<file path="src/rtl/sobel_pkg.sv">
// Shared definitions for the sobel window path.
// Holds the scheduler state encoding and tap geometry.
package sobel_pkg;

  typedef enum logic [1:0] {
    IDLE  = 2'd0,
    LOAD  = 2'd1,
    FETCH = 2'd2,
    FLUSH = 2'd3
  } state_e;

  localparam int TAPS = 9;
  localparam logic [3:0] TAP_LAST = 4'(TAPS - 1);

  // Address jump from the last tap of one window row to the first of the next.
  function automatic int row_step(input int img_w);
    return img_w - 2;
  endfunction

endpackage

</file>
<file path="src/rtl/sobel_addr_gen.sv">
// RAM read address sequencer for 3x3 windows.
// Walks taps within a window, then windows in raster order.
module sobel_addr_gen
  import sobel_pkg::*;
#(
  parameter int IMG_W  = 720,
  parameter int IMG_H  = 120,
  parameter int ADDR_W = 17
) (
  input  logic              clk,
  input  logic              rst,
  input  logic              issue_i,
  output logic [ADDR_W-1:0] raddr_o,
  output logic [3:0]        tap_o,
  output logic              last_win_o
);

  localparam logic [ADDR_W-1:0] COL_LAST = ADDR_W'(IMG_W - 3);
  localparam logic [ADDR_W-1:0] ROW_LAST = ADDR_W'(IMG_H - 3);
  localparam logic [ADDR_W-1:0] WIN_LAST =
    ADDR_W'((IMG_W - 2) * (IMG_H - 2) - 1);
  localparam logic [ADDR_W-1:0] ROW_STEP = ADDR_W'(row_step(IMG_W));

  logic [ADDR_W-1:0] base_q, base_d;
  logic [ADDR_W-1:0] col_q, col_d;
  logic [ADDR_W-1:0] row_q, row_d;
  logic [ADDR_W-1:0] win_q, win_d;
  logic [ADDR_W-1:0] raddr_q, raddr_d;
  logic [3:0]        tap_q, tap_d;
  logic              last_win;

  assign last_win = (win_q == WIN_LAST) &&
                    (row_q == ROW_LAST) &&
                    (col_q == COL_LAST);

  always_comb begin
    base_d  = base_q;
    col_d   = col_q;
    row_d   = row_q;
    win_d   = win_q;
    raddr_d = raddr_q;
    tap_d   = tap_q;
    if (issue_i) begin
      if (tap_q == TAP_LAST) begin
        tap_d = 4'd0;
        if (last_win) begin
          base_d = '0;
          col_d  = '0;
          row_d  = '0;
          win_d  = '0;
        end else if (col_q == COL_LAST) begin
          base_d = base_q + ADDR_W'(3);
          col_d  = '0;
          row_d  = row_q + ADDR_W'(1);
          win_d  = win_q + ADDR_W'(1);
        end else begin
          base_d = base_q + ADDR_W'(1);
          col_d  = col_q + ADDR_W'(1);
          win_d  = win_q + ADDR_W'(1);
        end
        raddr_d = base_d;
      end else begin
        tap_d = tap_q + 4'd1;
        if (tap_q == 4'd2 || tap_q == 4'd5) begin
          raddr_d = raddr_q + ROW_STEP;
        end else begin
          raddr_d = raddr_q + ADDR_W'(1);
        end
      end
    end
  end

  always_ff @(posedge clk or posedge rst) begin
    if (rst) begin
      base_q  <= '0;
      col_q   <= '0;
      row_q   <= '0;
      win_q   <= '0;
      raddr_q <= '0;
      tap_q   <= 4'd0;
    end else begin
      base_q  <= base_d;
      col_q   <= col_d;
      row_q   <= row_d;
      win_q   <= win_d;
      raddr_q <= raddr_d;
      tap_q   <= tap_d;
    end
  end

  assign raddr_o    = raddr_q;
  assign tap_o      = tap_q;
  assign last_win_o = last_win;

endmodule

</file>
<file path="src/rtl/sobel_window_scheduler.sv">
// Loads one frame into the shared RAM, then streams every 3x3 window
// to the convolver as nine consecutive taps.
module sobel_window_scheduler
  import sobel_pkg::*;
#(
  parameter int IMG_W  = 720,
  parameter int IMG_H  = 120,
  parameter int PIX_W  = 8,
  parameter int ADDR_W = 17
) (
  input  logic              clk,
  input  logic              rst,
  input  logic [PIX_W-1:0]  pix_in,
  input  logic              pix_valid,
  output logic              pix_ready,
  output logic              mem_we,
  output logic [ADDR_W-1:0] mem_waddr,
  output logic [PIX_W-1:0]  mem_wdata,
  output logic [ADDR_W-1:0] mem_raddr,
  input  logic [PIX_W-1:0]  mem_rdata,
  input  logic              conv_ready,
  output logic              tap_valid,
  output logic [PIX_W-1:0]  tap_data,
  output logic [3:0]        tap_idx,
  output logic              frame_done,
  output logic              busy
);

  localparam logic [ADDR_W-1:0] PIX_LAST = ADDR_W'(IMG_W * IMG_H - 1);

  state_e            state_q;
  logic              pix_ready_q;
  logic              we_q;
  logic [ADDR_W-1:0] waddr_q;
  logic [PIX_W-1:0]  wdata_q;
  logic [ADDR_W-1:0] wcount_q;
  logic              tap_valid_q;
  logic [3:0]        tap_idx_q;
  logic              frame_done_q;
  logic              busy_q;

  logic              accept;
  logic              last_pix;
  logic              issue;
  logic              final_tap;
  logic [3:0]        tap_cnt;
  logic              last_win;

  assign accept   = pix_valid & pix_ready_q;
  assign last_pix = accept && (wcount_q == PIX_LAST);

  // The final pixel's write lands in the first FETCH cycle; hold reads off
  // until it retires so the RAM never sees a read and write together.
  assign issue = (state_q == FETCH) && !we_q &&
                 ((tap_cnt != 4'd0) || conv_ready);
  assign final_tap = issue && (tap_cnt == TAP_LAST) && last_win;

  sobel_addr_gen #(
    .IMG_W  (IMG_W),
    .IMG_H  (IMG_H),
    .ADDR_W (ADDR_W)
  ) u_addr_gen (
    .clk        (clk),
    .rst        (rst),
    .issue_i    (issue),
    .raddr_o    (mem_raddr),
    .tap_o      (tap_cnt),
    .last_win_o (last_win)
  );

  always_ff @(posedge clk or posedge rst) begin
    if (rst) begin
      state_q      <= IDLE;
      pix_ready_q  <= 1'b1;
      we_q         <= 1'b0;
      waddr_q      <= '0;
      wdata_q      <= '0;
      wcount_q     <= '0;
      tap_valid_q  <= 1'b0;
      tap_idx_q    <= 4'd0;
      frame_done_q <= 1'b0;
      busy_q       <= 1'b0;
    end else begin
      we_q         <= accept;
      tap_valid_q  <= issue;
      tap_idx_q    <= tap_cnt;
      frame_done_q <= final_tap;
      if (accept) begin
        waddr_q  <= wcount_q;
        wdata_q  <= pix_in;
        wcount_q <= last_pix ? '0 : wcount_q + ADDR_W'(1);
      end
      unique case (state_q)
        IDLE: begin
          if (accept) begin
            state_q <= LOAD;
            busy_q  <= 1'b1;
          end
        end
        LOAD: begin
          if (last_pix) begin
            state_q     <= FETCH;
            pix_ready_q <= 1'b0;
          end
        end
        FETCH: begin
          if (final_tap) begin
            state_q <= FLUSH;
          end
        end
        FLUSH: begin
          state_q     <= IDLE;
          busy_q      <= 1'b0;
          pix_ready_q <= 1'b1;
        end
      endcase
    end
  end

  assign pix_ready  = pix_ready_q;
  assign mem_we     = we_q;
  assign mem_waddr  = waddr_q;
  assign mem_wdata  = wdata_q;
  assign tap_valid  = tap_valid_q;
  assign tap_idx    = tap_idx_q;
  assign tap_data   = tap_valid_q ? mem_rdata : '0;
  assign frame_done = frame_done_q;
  assign busy       = busy_q;

endmodule

</file>
<file path="config.mk">
export PLATFORM = asap7
export DESIGN_NAME = sobel_window_scheduler
export DESIGN_NICKNAME = d
export VERILOG_FILES = /design/src/rtl/sobel_pkg.sv /design/src/rtl/sobel_addr_gen.sv /design/src/rtl/sobel_window_scheduler.sv
export SDC_FILE = /design/constraint.sdc
export NUM_CORES = 1
export LEC_CHECK = 0
export ABC_CLOCK_PERIOD_IN_PS = 840
export BUFFER_PORTS_ARGS = -buffer_cell BUFx2_ASAP7_75t_R
export CAP_MARGIN = 20
export CELL_PAD_IN_SITES_DETAIL_PLACEMENT = 1
export CELL_PAD_IN_SITES_GLOBAL_PLACEMENT = 1
export CORE_UTILIZATION = 35
export CORNER = BC
export CTS_BUF_LIST = BUFx8_ASAP7_75t_R
export CTS_CLUSTER_SIZE = 12
export DETAILED_ROUTE_END_ITERATION = 12
export GPL_TIMING_DRIVEN = 0
export PLACE_DENSITY = 0.71
export SKIP_CTS_REPAIR_TIMING = 1
export SLEW_MARGIN = 20
export SYNTH_ARGS = -nofsm -noshare
export SYNTH_HDL_FRONTEND = slang
export SYNTH_SLANG_ARGS = --single-unit
</file>
<file path="constraint.sdc">
# times in ps, capacitances in fF
create_clock -name clk -period 840 [get_ports clk]
set_input_delay 42 -clock clk [delete_from_list [all_inputs] [get_ports clk]]
set_output_delay 42 -clock clk [all_outputs]
set_load 1 [all_outputs]
</file>
<file path="asap7_excerpts/config.mk">
# From asap7/config.mk (excerpt)
# The design's config.mk overrides what is set with ?=.
export DONT_USE_CELLS          = *x1p*_ASAP7* *xp*_ASAP7*
export DONT_USE_CELLS          += SDF* ICG*
export IO_PLACER_H             ?= M4
export IO_PLACER_V             ?= M5
export MIN_ROUTING_LAYER       ?= M2
export MIN_CLK_ROUTING_LAYER   ?= M4
export MAX_ROUTING_LAYER       ?= M7
</file>
<file path="asap7_excerpts/tech.lef">
# From asap7/lef/asap7_tech_1x_201209.lef (excerpt)
LAYER M2
  TYPE ROUTING ;
  DIRECTION HORIZONTAL ;
  WIDTH 0.018 ;
  PITCH 0.045 0.036 ;
END M2
LAYER M3
  TYPE ROUTING ;
  DIRECTION VERTICAL ;
  PITCH 0.036 ;
  WIDTH 0.018 ;
END M3
LAYER M4
  TYPE ROUTING ;
  DIRECTION HORIZONTAL ;
  PITCH 0.048 ;
  WIDTH 0.024 ;
END M4
LAYER M5
  TYPE ROUTING ;
  DIRECTION VERTICAL ;
  PITCH 0.048 ;
  WIDTH 0.024 ;
END M5
LAYER M6
  TYPE ROUTING ;
  DIRECTION HORIZONTAL ;
  PITCH 0.064 ;
  WIDTH 0.032 ;
END M6
LAYER M7
  TYPE ROUTING ;
  DIRECTION VERTICAL ;
  PITCH 0.064 ;
  WIDTH 0.032 ;
  TYPE ROUTING ;
  DIRECTION VERTICAL ;
END M7
# From asap7/lef/asap7sc7p5t_28_R_1x_220121a.lef (excerpt)
SITE asap7sc7p5t
  CLASS CORE ;
  SIZE 0.054 BY 0.270 ;
END asap7sc7p5t
</file>
<file path="asap7_excerpts/setRC.tcl">
# From asap7/setRC.tcl (excerpt)
# Resistance in kohm and capacitance in fF, per um of wire. Final timing uses extracted values instead.
set_layer_rc -layer M2 -resistance 4.62311E-02 -capacitance 1.84542E-01
set_layer_rc -layer M3 -resistance 3.63251E-02 -capacitance 1.53955E-01
set_layer_rc -layer M4 -resistance 2.03083E-02 -capacitance 1.89434E-01
set_layer_rc -layer M5 -resistance 1.93005E-02 -capacitance 1.71593E-01
set_layer_rc -layer M6 -resistance 1.18619E-02 -capacitance 1.76146E-01
set_layer_rc -layer M7 -resistance 1.25311E-02 -capacitance 1.47030E-01
set_wire_rc -signal -resistance 3.23151E-02 -capacitance 1.73323E-01
set_wire_rc -clock -resistance 5.13971E-02 -capacitance 1.44549E-01
</file>
<file path="asap7_excerpts/cells.lib">
/* Parts of the Liberty data used for synthesis and timing (excerpt, values as in the source).
   Cells: for some kinds of gate, the type with the most instances after synthesis (run 1). It also
   covers part of the worst setup path after synthesis (run 1). Some of that path's arcs have their
   delay table, with only the index points near the path's slews and loads. All files have the units
   and conditions of the first. Other cells, attributes and tables are omitted. */
/* asap7/lib/NLDM/asap7sc7p5t_INVBUF_RVT_FF_nldm_220122.lib.gz */
library (asap7sc7p5t_INVBUF_RVT_FF_nldm_211120) {
  delay_model : table_lookup;
  capacitive_load_unit (1,ff);
  leakage_power_unit : "1pW";
  time_unit : "1ps";
  voltage_unit : "1V";
  input_threshold_pct_fall : 50;
  input_threshold_pct_rise : 50;
  nom_temperature : 0;
  nom_voltage : 0.77;
  output_threshold_pct_fall : 50;
  output_threshold_pct_rise : 50;
  slew_lower_threshold_pct_fall : 10;
  slew_lower_threshold_pct_rise : 10;
  slew_upper_threshold_pct_fall : 90;
  slew_upper_threshold_pct_rise : 90;
  operating_conditions (PVT_0P77V_0C) {
    process : 1;
    temperature : 0;
    voltage : 0.77;
  }
  lu_table_template (delay_template_7x7_x1) {
    variable_1 : input_net_transition;
    variable_2 : total_output_net_capacitance;
  }
  cell (BUFx4f_ASAP7_75t_R) {
    area : 0.11664;
    pin (Y) {
      direction : output;
      function : "A";
      timing () {
        related_pin : "A";
        timing_sense : positive_unate;
        timing_type : combinational;
        cell_rise (delay_template_7x7_x1) {
          index_1 ("5, 10, 20, 40");
          index_2 ("5.76, 11.52, 23.04");
          values ( \
            "14.6753, 18.7598, 26.5801", \
            "16.171, 20.2855, 28.1012", \
            "18.815, 22.9114, 30.6994", \
            "22.4149, 26.6022, 34.4183" \
          );
        }
      }
    }
    pin (A) {
      direction : input;
      capacitance : 1.08995;
    }
  }
  cell (INVx1_ASAP7_75t_R) {
    area : 0.04374;
    leakage_power () {
      value : 32.6162;
    }
    pin (Y) {
      direction : output;
      function : "!A";
    }
    pin (A) {
      direction : input;
      capacitance : 0.683716;
    }
  }
}
/* asap7/lib/NLDM/asap7sc7p5t_SIMPLE_RVT_FF_nldm_211120.lib.gz */
library (asap7sc7p5t_SIMPLE_RVT_FF_nldm_250407) {
  lu_table_template (delay_template_7x7) {
    variable_1 : input_net_transition;
    variable_2 : total_output_net_capacitance;
  }
  cell (NAND3x2_ASAP7_75t_R) {
    area : 0.2916;
    pin (Y) {
      direction : output;
      function : "(!A) + (!B) + (!C)";
      timing () {
        related_pin : "B";
        timing_sense : negative_unate;
        timing_type : combinational;
        cell_fall (delay_template_7x7) {
          index_1 ("5, 10, 20");
          index_2 ("1.44, 2.88, 5.76");
          values ( \
            "6.70384, 8.19739, 11.1113", \
            "7.62916, 9.27644, 12.2287", \
            "8.81468, 10.7152, 14.0935" \
          );
        }
      }
    }
    pin (A) {
      direction : input;
      capacitance : 2.8911;
    }
    pin (B) {
      direction : input;
      capacitance : 2.82094;
    }
    pin (C) {
      direction : input;
      capacitance : 2.6173;
    }
  }
  cell (OR2x2_ASAP7_75t_R) {
    area : 0.08748;
    pin (Y) {
      direction : output;
      function : "(A) + (B)";
      timing () {
        related_pin : "B";
        timing_sense : positive_unate;
        timing_type : combinational;
        cell_fall (delay_template_7x7) {
          index_1 ("10, 20");
          index_2 ("1.44, 2.88");
          values ( \
            "17.7157, 20.1673", \
            "20.7449, 23.1828" \
          );
        }
      }
    }
    pin (A) {
      direction : input;
      capacitance : 0.574119;
    }
    pin (B) {
      direction : input;
      capacitance : 0.572042;
    }
  }
  cell (OR3x1_ASAP7_75t_R) {
    area : 0.08748;
    cell_leakage_power : 72.8067;
    leakage_power () {
      value : 72.8067;
    }
    pin (Y) {
      direction : output;
      function : "(A) + (B) + (C)";
    }
    pin (A) {
      direction : input;
      capacitance : 0.653695;
    }
    pin (B) {
      direction : input;
      capacitance : 0.613187;
    }
    pin (C) {
      direction : input;
      capacitance : 0.646268;
    }
  }
  cell (OR4x1_ASAP7_75t_R) {
    area : 0.10206;
    pin (Y) {
      direction : output;
      function : "(A) + (B) + (C) + (D)";
      timing () {
        related_pin : "D";
        timing_sense : positive_unate;
        timing_type : combinational;
        cell_fall (delay_template_7x7) {
          index_1 ("5, 10, 20");
          index_2 ("0.72, 1.44");
          values ( \
            "25.4774, 28.3551", \
            "26.2724, 29.148", \
            "27.7786, 30.6621" \
          );
        }
      }
    }
    pin (A) {
      direction : input;
      capacitance : 0.65693;
    }
    pin (B) {
      direction : input;
      capacitance : 0.613645;
    }
    pin (C) {
      direction : input;
      capacitance : 0.612334;
    }
    pin (D) {
      direction : input;
      capacitance : 0.630443;
    }
  }
  cell (XNOR2x2_ASAP7_75t_R) {
    area : 0.16038;
    cell_leakage_power : 154.365;
    leakage_power () {
      value : 154.365;
    }
    pin (Y) {
      direction : output;
      function : "(A * B) + (!A * !B)";
    }
    pin (A) {
      direction : input;
      capacitance : 1.08224;
    }
    pin (B) {
      direction : input;
      capacitance : 1.01434;
    }
  }
  cell (XOR2x2_ASAP7_75t_R) {
    area : 0.16038;
    pin (Y) {
      direction : output;
      function : "(A * !B) + (!A * B)";
      timing () {
        related_pin : "B";
        timing_sense : non_unate;
        timing_type : combinational;
        cell_rise (delay_template_7x7) {
          index_1 ("5, 10, 20");
          index_2 ("1.44, 2.88, 5.76");
          values ( \
            "23.7563, 26.3745, 30.8549", \
            "25.3921, 28.0178, 32.4869", \
            "28.3523, 30.9757, 35.4471" \
          );
        }
      }
    }
    pin (A) {
      direction : input;
      capacitance : 0.995826;
    }
    pin (B) {
      direction : input;
      capacitance : 1.08174;
    }
  }
}
/* asap7/lib/NLDM/asap7sc7p5t_SEQ_RVT_FF_nldm_220123.lib */
library (asap7sc7p5t_SEQ_RVT_FF_nldm_220123) {
  lu_table_template (delay_template_7x7) {
    variable_1 : input_net_transition;
    variable_2 : total_output_net_capacitance;
  }
  cell (DFFASRHQNx1_ASAP7_75t_R) {
    area : 0.37908;
    leakage_power () {
      value : 190.671;
    }
    pin (QN) {
      direction : output;
      function : "IQN";
      timing () {
        related_pin : "CLK";
        timing_sense : non_unate;
        timing_type : rising_edge;
        cell_rise (delay_template_7x7) {
          index_1 ("5, 10");
          index_2 ("0.72, 1.44");
          values ( \
            "36.9439, 40.4758", \
            "38.459, 42.001" \
          );
        }
      }
    }
    pin (CLK) {
      direction : input;
      capacitance : 0.503152;
    }
    pin (D) {
      direction : input;
      capacitance : 0.623429;
    }
    pin (RESETN) {
      direction : input;
      capacitance : 0.802909;
    }
    pin (SETN) {
      direction : input;
      capacitance : 1.16446;
    }
    ff (IQN,IQNN) {
      clear : "!SETN";
      clocked_on : "CLK";
      next_state : "!D";
      preset : "!RESETN";
    }
  }
}
</file>
; Word-level counts from Yosys, hierarchy flattened
; Index checks and enable logic that the tools add are counted.
[word_totals]
reg_bits = 142
in_bits = 20
out_inout_bits = 59
wordCells = 79
[classes]
add_sub_neg = 9
eq_ne = 13
mux = 20
bitwise = 1
n_reduce_logical = 20
[op_table]
columns = op, n
row1 = 2-to-1 mux 17 bit, 10
row2 = adder 17 x 1 -> 17 bit (second input constant), 6
row3 = == test 17 bit (second input constant), 2
row4 = adder 17 x 10 -> 17 bit (second input constant), 1
row5 = adder 17 x 2 -> 17 bit (second input constant), 1
row6 = == test 17 x 10 -> 1 bit (second input constant), 1
row7 = == test 17 x 7 -> 1 bit (second input constant), 1
row8 = 2-to-1 mux 8 bit, 1
row9 = one-hot mux 2 bit (4 select lines), 1
row10 = logical AND 1 bit, 7
row11 = 2-to-1 mux 2 bit, 3
row12 = inequality test 2 bit (second input constant), 3
row13 = AND reduction 2 bit, 3
row14 = AND reduction 3 bit, 2
row15 = nonzero test 2 bit, 3
row16 = adder 4 x 1 -> 4 bit (second input constant), 1
row17 = == test 2 bit (second input constant), 2
row18 = == test 4 x 2 -> 1 bit (second input constant), 1
row19 = == test 4 x 3 -> 1 bit (second input constant), 1
row20 = == test 4 bit (second input constant), 1
row21 = 2-to-1 mux 4 bit, 1
row22 = one-hot mux 1 bit (2 select lines), 2
row23 = nonzero test 4 bit, 1
row24 = == test 2 x 1 -> 1 bit (second input constant), 1
row25 = 5 further kinds, 7

; Longest topological paths before layout
; Gate-level depths: netlist (run 1).
[depth]
word_depth = 7
depth_mapped = 9
ltp_nobuf = 8

; By module
; Synthesis (run 1) repeated with hierarchy kept, for this count alone.
[hier_totals]
cells_unflattened = 753
area_unflattened_um2 = 113.024
[modules_own_cells]
columns = mod, instances, cells_per_inst, area_each_um2, seq_area_each_um2
row1 = sobel_addr_gen, 1, 523, 77.726, 33.738
row2 = sobel_window_scheduler, 1, 230, 35.298, 20.091

; Worst setup path after synthesis (run 1)
; OpenSTA, ideal clock, no wires.
[synth_path]
path_type = reg-to-reg
start = register u_addr_gen.tap_q[1] (netlist: u_addr_gen.tap_o[1])
end = register u_addr_gen.col_q[16]
setup_time_ps = 14.7
arrival_time_ps = 256.5
required_time_ps = 825.3
path_slack_ps = 568.9
stages_incl_launch_ff = 9
n_path_buf = 1
synth_period_minus_slack_ps = 271.1
cell_sequence = DFFASRHQNx1 -> BUFx4f -> NAND3x2 -> OR5x1 -> OR5x1 -> OR3x1 -> OR2x2 -> OR4x1 -> XOR2x2
[synth_via]
elab_chain_len = 4
word_cells_on_any_way = 5
cone_classes = eq/ne (1) / reduce/logical (4)
[synth_rtl]
columns = element, line
row1 = start: declaration, sobel_addr_gen.sv:29  ; logic [3:0] tap_q, tap_d;
row2 = start signal: assignment, sobel_addr_gen.sv:87  ; tap_q <= tap_d;
row3 = nonzero test 4 bit, sobel_window_scheduler.sv:55  ; ((tap_cnt != 4'd0) || conv_ready);
row4 = logical OR 1 bit, sobel_window_scheduler.sv:55
row5 = logical AND 1 bit, sobel_window_scheduler.sv:54  ; assign issue = (state_q == FETCH) && !we_q &&
row6 = AND reduction 2 bit (no source line) *, -
row7 = end signal: assignment, sobel_addr_gen.sv:83  ; col_q <= col_d;
row8 = end: declaration, sobel_addr_gen.sv:25  ; logic [ADDR_W-1:0] col_q, col_d;
; Every way passes the cells marked *; elsewhere a longest branch is shown, timed or not.
; A chain may end at the register's enable or synchronous reset.

; Final worst setup path (run 1)
[layout_path]
start = register u_addr_gen.tap_q[2] (netlist: u_addr_gen.tap_o[2])
end = register u_addr_gen.col_q[16]
; The elaborated chain is that of the path after synthesis.

; Cells and area after synthesis (run 1), for the excerpt's cell types
[synth_cells_by_type]
columns = cell, n, area_um2
row1 = DFFASRHQNx1, 142, 53.829
row2 = INVx1, 101, 4.418
row3 = OR3x1, 49, 4.287
row4 = XNOR2x2, 36, 5.774
row5 = XOR2x2, 29, 4.651
row6 = OR4x1, 23, 2.347
row7 = OR2x2, 18, 1.575
row8 = NAND3x2, 1, 0.292
row9 = BUFx4f, 1, 0.117
row10 = types not in the excerpt (26), 320, 32.382
row11 = all cells, 720, 109.671

; Cell delays on the worst setup path before layout (run 1)
; OpenSTA, ideal clock, no wires.
[synth_path_start]
path_type = reg-to-reg
launch_clock_arrival_ps = 0.0
[synth_path_arcs]
columns = cell, pins, edge_in_out, in_slew_ps, output_load_fF, arc_delay_ps, t_out_ps
row1 = DFFASRHQNx1, CLK -> QN, rise -> rise, 0.0, 1.09, 37.2, 37.2
row2 = BUFx4f, A -> Y, rise -> rise, 16.0, 7.09, 18.7, 55.9
row3 = NAND3x2, B -> Y, rise -> fall, 13.9, 3.59, 10.6, 66.6
row4 = OR5x1, E -> Y, fall -> fall, 15.9, 3.53, 43.4, 110.0
row5 = OR5x1, D -> Y, fall -> fall, 25.9, 4.52, 47.6, 157.6
row6 = OR3x1, B -> Y, fall -> fall, 30.6, 1.65, 27.6, 185.2
row7 = OR2x2, B -> Y, fall -> fall, 13.5, 1.71, 19.2, 204.4
row8 = OR4x1, D -> Y, fall -> fall, 9.1, 1.08, 27.5, 231.9
row9 = XOR2x2, B -> Y, fall -> rise, 12.2, 0.62, 24.5, 256.5
[synth_capture]
arrival_time_ps = 256.5
required_time_ps = 825.3
path_slack_ps = 568.9

==> out/metrics.yaml, run 1 <==
status:
  outcome: "completed"
synth:
  yosysUniqueCellTypes: 35
  avgSynthCellArea_sq_um: 0.152
  syn_area_sq_um: 110
  yosys_register_bits: 142
  synth_cells: 720
  yosys_warnings: 1
  ys_seq_area_share_pct: 49.1
  ys.flop_type: "DFFASRHQNx1"
  async_reset_ff_share_pct: 100
setup_path:
  slowest_stage: "DFFASRHQNx1"
  cp_max_fo: 6
  cpMostUsedCell: "OR5x1"
  r2r_end: "u_addr_gen.col_q[16]"
  r2r_cells: 7
  r2r_start: "u_addr_gen.tap_o[2]"
  cp-end-kind: "flip-flop"
  r2r_setup_slack_ps: 544
  cp.arrival_ps: 330
  worst_setup_path_start_kind: "flip-flop"
  crit_path_cell_trace: "NAND3x2 > OR5x1 > OR5x1 > OR3x1 > OR2x2 > OR4x1 > XOR2x2"
  worstSetupPathType: "reg2reg"
  slowest_delay_ps: 59
  worstSetupEndpoint: "u_addr_gen.col_q[16]"
  critical_path.startpoint: "u_addr_gen.tap_o[2]"
  crit_required_ps: 874
grt:
  grtUsageTotal_pct: 6.89
  grt_pass1_wl_mm: 3.48
  grt_max_degree: 49
  grt-ovfl-total: 0
  first_global_vias: 6956
die:
  dieArea_sq_um: 388
  rows: 65
  core-area_sq_um: 310
  die_w_um: 19.7
  die_y_um: 19.7
  io_pins: 79
  initial_core_util_pct: 35.4
sta:
  tightest_slew_ps: 72.3
  max_freq_ghz: 3.37
  finalSetupTns_ps: 0
  layout_min_cycle_time_ps: 296
  maxSlewHeadroom_pct: 77.4
  setup_viol: 0
  finalClockSkew_ps: 3.86
  hold_viol_final: 0
  drv_slew: 0
  period_share_pct: 35.3
  rsz0062_at_grt: "false"
drt:
  drc: 0
  routed_wl_mm: 2.17
  routedWlPerCell_um: 1.97
  drt-initial-drc-count: 207
  ant_nets: 0
  vias: 7457
  viasPerCell: 6.75
  drtPass1Iterations: 3
clocking:
  cts_inserted_buffers: 17
  clock_path_buffers: 2
  h-tree-depth: 4
  clk_latency_ps: 49
  cts_tree: "built"
  cts.clk_slew.worst_paths_ps: 14
  cts-root-buf: "BUFx8"
  cts.sinks: 142
cells_and_area:
  areaGrowthSynthToFinish_pct: 19.3
  final_cell_mix: "DFFASRHQNx1, TIEHIx1, BUFx2"
  nets: 982
  drive_gt1_share_pct: 30.1
  fillers: 1908
  num_antenna_cells: 0
place:
  gp_congestion: 0.547
  io_buffer_count: 78
  dpl.hpwl_mm: 1.62
pwr:
  power.leakage_uw: 0.0657
  seqPwrFrac_pct: 41.6
  switching_power_uw: 157
  cell_internal_pwr_uw: 344
  comb_power_share_pct: 15.2
  irDropWorstVdd_mv: 1.36
  power_uw: 501
  power_density_mw_per_mm2: 3830
  switching_share_pct: 31.4
  power_frac_clock_pct: 43.2
min_path:
  min_path_type: "in2async"
job:
  cap_violations: 0
[worst min-delay path by stage]
stage	startpoint	to	slack (ps)
after floorplan	u_addr_gen.base_q[11]	u_addr_gen.base_q[11]	38
after global placement	u_addr_gen.base_q[11]	u_addr_gen.base_q[11]	40
after detailed placement	u_addr_gen.base_q[11]	u_addr_gen.base_q[11]	41
after CTS	rst	mem_waddr[9]	-8
after global routing	rst	mem_waddr[9]	6
final	rst	mem_waddr[9]	7
[cell usage after synthesis (5+ instances only)]
cell type	n	area [sq um]
AND2x2	26	2.27
AND3x1	34	2.97
AND4x1	19	1.94
AND5x1	7	0.816
AO21x1	30	2.62
AO22x1	18	2.36
AO32x1	5	0.583
AOI21x1	8	0.933
BUFx2	23	1.68
DFFASRHQNx1	142	53.8
INVx1	101	4.42
NAND2x1	31	2.71
NOR2x1	24	2.10
OA21x2	35	3.57
OAI21x1	22	2.57
OR2x2	18	1.57
OR3x1	49	4.29
OR4x1	23	2.35
OR5x1	17	1.98
XNOR2x2	36	5.77
XOR2x2	29	4.65
[per-stage QoR]
stage               instances  hold slack (ps)  cell area, sq um  utilization, %  setup WS [ps]
floorplan                 861             38.4               116               -            429
global placement         1069             40.2               125            40.4            319
detailed placement       1072             40.9               126            40.8            548
CTS                      1104            -7.73               131            42.2            543
global route             1105             5.92               131            42.2            537
finish                   1105             6.92               131            42.2            544
[sequential cells by signal (all words and copies together), names as in the netlist]
register            count
pix_ready               1
u_addr_gen.row_q       17
tap_idx                 4
state_q                 2
mem_wdata               8
tap_valid               1
u_addr_gen.col_q       17
wcount_q               17
u_addr_gen.tap_o        4
frame_done              1
mem_waddr              17
mem_we                  1
u_addr_gen.win_q       17
u_addr_gen.base_q      17
busy                    1
u_addr_gen.raddr_o     17
[cell type report]
class / instances / area [sq um] / area share [%]
flip-flops and latches: 142 / 53.8 / 41.2
inverters: 101 / 4.45 / 3.40
repair buffers: 82 / 6.72 / 5.14
clock inverters: 13 / 1.08 / 0.825
well taps: 130 / 3.79 / 2.90
clock buffers: 19 / 3.32 / 2.54
tie cells: 142 / 6.21 / 4.75
plain buffers: 28 / 2.20 / 1.68
multi-input cells: 448 / 49.2 / 37.6
[worst max-delay path, delay by kind of cell (launching register included)]
family	cells	cell delay, ps
xor gates and xnor gates	1	25
DFF	1	59
and+or+nand+nor	6	193
[power groups by stage]
stage                     combinational [uW]  sequential [uW]  clock (uW)
final                                   76.2              209         216
after global routing                    80.6              210         227
after CTS                               76.8              209         219
after detailed placement                76.6              213           0
after global placement                  74.0              214           0
after floorplan                         57.5              212           0
[per-layer routing]
metal | vias to the layer above | track usage [%] | routed length (um)
M7 | - | 0 | 0
M1 | 2798 | - | -
M5 | 0 | 2.00 | 59
M3 | 284 | 14.2 | 1080
M6 | 0 | 0 | 0
M4 | 59 | 1.60 | 124
M2 | 4316 | 15.8 | 909
[logic make-up (layout without fill, tap and decap cells)]
logic type | count (synthesis) | count (layout) | synth area share (%)
flip-flops | 142 | 142 | 49.1
other | 1 | 142 | 0.0399
buffers and inverters | 129 | 243 | 6.04
AO/OA/AOI/OAI | 129 | 129 | 13.4
XOR/XNOR | 65 | 65 | 9.51
AND/OR/NAND/NOR | 254 | 254 | 22.0
Note: power is estimated with default switching activity, not from simulation.
==> run 2: changes to the inputs <==
Settings changed: ABC_CLOCK_PERIOD_IN_PS 840 to 250, PLACE_DENSITY 0.71 to 0.74.
Clock period 840 ps to 250 ps, I/O delays scaled along.
==> run 2 against run 1 <==
- the flow now finishes with violations (hold timing, setup timing)
- hold slack worse by 7.0 ps
- sequential power rose to 3.3 times the previous value
- sequential cell count unchanged
- clock power rose to 3.3 times the previous value
- non-clock buffer count is 76 higher
- sequential share of layout area decreased by 2.5 points
- die area did not move
- cell area is 6.4% higher
- wire length up 7.3%
- core utilization is 2.7 points higher
- critical path depth unchanged
==> out/metrics.yaml, run 2 (synthesized netlist as in run 1, its figures left out) <==
setup_path:
  cp.arrival_ps: 312  # was 330 ps
  r2r_setup_slack_ps: -28  # was 544 ps
  cp_max_fo: 6  # unchanged
  worstSetupEndpoint: "u_addr_gen.col_q[16]"  # unchanged
  critical_path.startpoint: "u_addr_gen.tap_o[2]"  # unchanged
  crit_required_ps: 284  # was 874 ps
  slowest_delay_ps: 58  # was 59 ps
  worstSetupPathType: "reg2reg"  # unchanged
  cp-end-kind: "flip-flop"  # unchanged
  r2r_cells: 7  # unchanged
  worst_setup_path_start_kind: "flip-flop"  # unchanged
  cpMostUsedCell: "OR5x2"  # was OR5x1
  slowest_stage: "DFFASRHQNx1"  # unchanged
  r2r_end: "u_addr_gen.col_q[16]"  # unchanged
  r2r_start: "u_addr_gen.tap_o[2]"  # unchanged
  crit_path_cell_trace: "NAND3x2 > OR5x2 > OR5x2 > OR3x1 > OR2x2 > OR4x1 > XOR2x2"  # was NAND3x2 > OR5x1 > OR5x1 > OR3x1 > OR2x2 > OR4x1 > XOR2x2
grt:
  first_global_vias: 7091  # was 6956
  grt_max_degree: 53  # was 49
  grt-ovfl-total: 0  # unchanged
  grt_pass1_wl_mm: 3.56  # was 3.48 mm
  grtUsageTotal_pct: 7.13  # was 6.89%
die:
  initial_core_util_pct: 35.4  # unchanged
  rows: 65  # unchanged
  die_w_um: 19.7  # unchanged
  dieArea_sq_um: 388  # unchanged
  core-area_sq_um: 310  # unchanged
  die_y_um: 19.7  # unchanged
  io_pins: 79  # unchanged
sta:
  tightest_slew_ps: 111  # was 72.3 ps
  setup_viol: 21  # was 0
  hold_viol_final: 1  # was 0
  whs_ps: -0.0759  # was 6.92 ps
  max_freq_ghz: 3.60  # was 3.37 GHz
  finalClockSkew_ps: 3.98  # was 3.86 ps
  drv_slew: 0  # unchanged
  rsz0062_at_grt: "true"  # was false
  maxSlewHeadroom_pct: 65.2  # was 77.4%
  layout_min_cycle_time_ps: 278  # was 296 ps
  period_share_pct: 111  # was 35.3%
  layout_setup_ws_ps: -27.5  # was 544 ps
drt:
  ant_nets: 0  # unchanged
  viasPerCell: 6.64  # was 6.75
  drtPass1Iterations: 4  # was 3
  drt-initial-drc-count: 167  # was 207
  drc: 0  # unchanged
  routed_wl_mm: 2.33  # was 2.17 mm
  vias: 7844  # was 7457
  routedWlPerCell_um: 1.98  # was 1.97 um
clocking:
  clk_latency_ps: 50  # was 49 ps
  clock_path_buffers: 2  # unchanged
  cts.clk_slew.worst_paths_ps: 13  # was 14 ps
  cts-root-buf: "BUFx8"  # unchanged
  h-tree-depth: 4  # unchanged
  cts_tree: "built"  # unchanged
  cts.sinks: 142  # unchanged
  cts_inserted_buffers: 17  # unchanged
cells_and_area:
  drive_gt1_share_pct: 37.1  # was 30.1%
  final_cell_mix: "DFFASRHQNx1, TIEHIx1, BUFx2"  # unchanged
  nets: 1058  # was 982
  final_util_pct: 44.9  # was 42.2%
  fillers: 1974  # was 1908
  areaGrowthSynthToFinish_pct: 26.9  # was 19.3%
  num_antenna_cells: 0  # unchanged
  stdcell_area_sq_um: 139  # was 131 sq um
place:
  io_buffer_count: 78  # unchanged
  dpl.hpwl_mm: 1.64  # was 1.62 mm
  gp_congestion: 0.539  # was 0.547
  place_area_sq_um: 126  # about the same
min_path:
  min_path_type: "in2async"  # unchanged
status:
  violations: "hold timing, setup timing"
  outcome: "complete, but fails checks"  # was completed
pwr:
  irDropWorstVdd_mv: 4.61  # was 1.36 mV
  power_density_mw_per_mm2: 12200  # was 3830 mW/mm^2
  power.leakage_uw: 0.0777  # was 0.0657 uW
job:
  cap_violations: 0  # unchanged
## run 2: cell count changes in the layout (fill, tap and decap cells not counted), sizes merged
cell,delta
BUF,+76
## run 2: area by class of cell
| cell class | count | area, sq um | area share [%] |
|---|---|---|---|
| Tap cell | 130 | 3.79 | 2.72 |
| Inverter | 101 | 4.53 | 3.26 |
| Multi-Input combinational cell | 448 | 50.6 | 36.4 |
| Timing Repair Buffer | 158 | 13.2 | 9.47 |
| Sequential cell | 142 | 53.8 | 38.7 |
| Clock buffer | 19 | 3.32 | 2.39 |
| Tie cell | 142 | 6.21 | 4.46 |
| Clock inverter | 13 | 0.904 | 0.650 |
| Buffer | 28 | 2.76 | 1.98 |
## run 2: how the worst min path moves through the flow
stage,startpoint,endpoint,slack [ps]
detailed placement,rst,mem_wdata[2],28
finish,rst,mem_waddr[15],-0.08
global route,rst,mem_waddr[15],0.5
floorplan,pix_valid,wcount_q[3],30
global placement,u_addr_gen.base_q[11],u_addr_gen.base_q[11],42
CTS,rst,mem_wdata[2],-25
## run 2: critical path, delay by kind of cell, from the launching register on
| kind | cells | cell delay [ps] |
|---|---|---|
| AND/OR/NAND/NOR | 6 | 176 |
| flip-flops | 1 | 58 |
| XOR/XNOR | 1 | 24 |
## run 2: per-stage QoR
stage / total power, uW / std cells / worst slack, ps / TNS [ps] / hold WS [ps]
finish: 1700 / 1181 / -27.5 / -165 / -0.0759
global route: 1750 / 1181 / -34.5 / -330 / 0.516
CTS: 1670 / 1103 / -36.0 / -580 / -25.2
detailed placement: 972 / 1071 / -32.1 / -423 / 28.5
global placement: 965 / 1069 / -31.1 / -391 / 41.6
floorplan: 903 / 861 / -10.9 / -16.2 / 29.9
## run 2: report_power, final
group / switching, uW / leakage, uW / internal [uW]
combinational: 138 / 0.0590 / 161
sequential: 45.6 / 0.0152 / 651
clock: 339 / 0.00348 / 364
total: 523 / 0.0777 / 1180
## run 2: metal layers
layer / GRT usage, % / share of wire (%) / up-vias / wire [um]
M7: 0 / 0 / - / 0
M6: 0 / 0 / 0 / 0
M5: 2.07 / 2.6 / 0 / 61
M4: 2.00 / 6.8 / 59 / 158
M3: 14.5 / 51 / 363 / 1190
M2: 16.3 / 40 / 4474 / 928
M1: - / - / 2948 / -
==> run 3: changes to the inputs <==
Settings changed: CTS_BUF_LIST BUFx8_ASAP7_75t_R to unset.
==> run 3 against run 2 <==
- cell area rose by 0.66%
- clock-buffer cell count rose by 7
- cell count rose by 0.76%
- hold slack improved by 3.0 ps
- clock power rose by 29%
- highest routed layer unchanged
- fmax fell by 0.19%
- core utilization rose by 0.30 points
- sequential power barely moved
- wire length rose by 1.3%
- first-iteration DRC count rose by 10%
- the run ends with setup timing unresolved
- critical path depth did not move
==> out/metrics.yaml, run 3 (synthesized netlist as in run 1, its figures left out) <==
status:
  outcome: "complete, but fails checks"  # unchanged
  violations: "setup timing"  # was hold timing, setup timing
min_path:
  min_path_type: "in2reg"  # was in2async
  worstHoldPathCells: 5
  hp-start: "pix_in[6]"
  hold_end: "mem_wdata[6]"
sta:
  finalSetupTns_ps: -243  # was -165 ps
  period_share_pct: 111  # about the same
  layout_setup_ws_ps: -28.1  # was -27.5 ps
  layout_min_cycle_time_ps: 278  # about the same
  max_freq_ghz: 3.60  # about the same
  rsz0062_at_grt: "true"  # unchanged
  finalClockSkew_ps: 4.30  # was 3.98 ps
  maxSlewHeadroom_pct: 68.1  # was 65.2%
  setup_viol: 32  # was 21
  tightest_slew_ps: 102  # was 111 ps
  drv_slew: 0  # unchanged
  hold_viol_final: 0  # was 1
clocking:
  cts_tree: "built"  # unchanged
  clock_path_buffers: 2  # unchanged
  h-tree-depth: 4  # unchanged
  cts-root-buf: "BUFx4"  # was BUFx8
  cts.clk_slew.worst_paths_ps: 13  # about the same
  cts_inserted_buffers: 17  # unchanged
  clk_latency_ps: 63  # was 50 ps
  cts.sinks: 142  # unchanged
die:
  dieArea_sq_um: 388  # unchanged
  core-area_sq_um: 310  # unchanged
  initial_core_util_pct: 35.4  # unchanged
  die_w_um: 19.7  # unchanged
  io_pins: 79  # unchanged
  rows: 65  # unchanged
  die_y_um: 19.7  # unchanged
setup_path:
  cp_max_fo: 6  # unchanged
  worst_setup_path_start_kind: "flip-flop"  # unchanged
  cp_top_family: "simple AND/OR/NAND/NOR gates"  # unchanged
  cp-end-kind: "flip-flop"  # unchanged
  r2r_start: "u_addr_gen.tap_o[2]"  # unchanged
  worst-path-buf-inv: 0  # unchanged
  slowest_delay_ps: 58  # about the same
  r2r_end: "u_addr_gen.col_q[16]"  # unchanged
  worstSetupPathType: "reg2reg"  # unchanged
  crit_path_cell_trace: "NAND3x2 > OR5x2 > OR5x2 > OR3x1 > OR2x2 > OR4x1 > XOR2x2"  # unchanged
  r2r_cells: 7  # unchanged
  r2r_setup_slack_ps: -28  # about the same
  cpMostUsedCell: "OR5x2"  # unchanged
  slowest_stage: "DFFASRHQNx1"  # unchanged
  cp.arrival_ps: 327  # was 312 ps
  crit_required_ps: 299  # was 284 ps
drt:
  drtPass1Iterations: 4  # unchanged
  drt-initial-drc-count: 184  # was 167
  drc: 0  # unchanged
  routedWlPerCell_um: 1.99  # was 1.98 um
  viasPerCell: 6.60  # was 6.64
  ant_nets: 0  # unchanged
  routed_wl_mm: 2.36  # was 2.33 mm
  vias: 7849  # was 7844
cells_and_area:
  instances_no_fill: 1190  # was 1181
  areaGrowthSynthToFinish_pct: 27.7  # was 26.9%
  num_antenna_cells: 0  # unchanged
  nets: 1067  # was 1058
  final_util_pct: 45.2  # was 44.9%
  drive_gt1_share_pct: 37.5  # was 37.1%
  final_cell_mix: "DFFASRHQNx1, TIEHIx1, BUFx2"  # unchanged
pwr:
  power_density_mw_per_mm2: 13600  # was 12200 mW/mm^2
  power.leakage_uw: 0.0784  # was 0.0777 uW
  power_uw: 1910  # was 1700 uW
  irDropWorstVdd_mv: 5.10  # was 4.61 mV
job:
  cap_violations: 0  # unchanged
place:
  dp_slack_ps: -32.1  # unchanged
  place_inst: 1071  # unchanged
  dpl.hpwl_mm: 1.64  # unchanged
  gp_congestion: 0.539  # unchanged
  io_buffer_count: 78  # unchanged
grt:
  grtUsageTotal_pct: 7.15  # was 7.13%
  grt_pass1_wl_mm: 3.57  # was 3.56 mm
  first_global_vias: 7118  # was 7091
  grt_max_degree: 53  # unchanged
  grt-ovfl-total: 0  # unchanged
run 3: cell count changes in the layout (fill, tap and decap cells not counted), sizes merged:
cell / before / now
BUF: 205 / 221
INV: 114 / 107
run 3: how the worst max path moves through the flow:
stage | endpoint | start | slack (ps) | cells after the start
6_report | u_addr_gen.col_q[16] | u_addr_gen.tap_o[2] | -28 | 7
5_1_grt | u_addr_gen.col_q[16] | u_addr_gen.tap_o[2] | -35 | 7
4_1_cts | u_addr_gen.col_q[16] | u_addr_gen.tap_o[2] | -35 | 7
3_5_place_dp | u_addr_gen.col_q[16] | u_addr_gen.tap_o[2] | -32 | 7
3_3_place_gp | u_addr_gen.col_q[16] | u_addr_gen.tap_o[2] | -31 | 7
2_1_floorplan | u_addr_gen.col_q[16] | u_addr_gen.tap_o[0] | -11 | 8
run 3: layout make-up:
type | instances | area (sq um)
plain buffers | 28 | 2.60
multi-input cells | 448 | 50.0
tie cells | 142 | 6.21
clock buffers | 26 | 4.87
fillers | 1981 | 170
clock inverters | 6 | 0.539
repair buffers | 167 | 13.7
inverters | 101 | 4.53
well taps | 130 | 3.79
flip-flops and latches | 142 | 53.8
run 3: per-layer routing:
layer	global-route usage, %	up-vias	routed length (um)
M4	1.85	62	149
M3	14.6	312	1220
M6	0	0	0
M1	-	2967	-
M5	2.20	0	65
M2	16.2	4508	932
M7	0	-	0
run 3: where the power goes:
group | internal, uW | switching (uW) | leakage (uW)
clock network | 549 | 355 | 0.00496
registers | 651 | 45.7 | 0.0152
logic | 166 | 139 | 0.0583
total | 1370 | 540 | 0.0784
run 3: metrics by stage:
stage | cell area [sq um] | hold slack [ps]
after floorplan | 116 | 29.9
after global placement | 125 | 41.6
after detailed placement | 126 | 28.5
after CTS | 132 | -39.5
after global routing | 140 | 0.310
final | 140 | 2.93
run 3: worst register-to-register path, stage by stage, from the launching register on:
cell and delay, ps:
DFFASRHQNx1 58, NAND3x2 13, OR5x2 46, OR5x2 52
OR3x1 27, OR2x2 19, OR4x1 25, XOR2x2 24
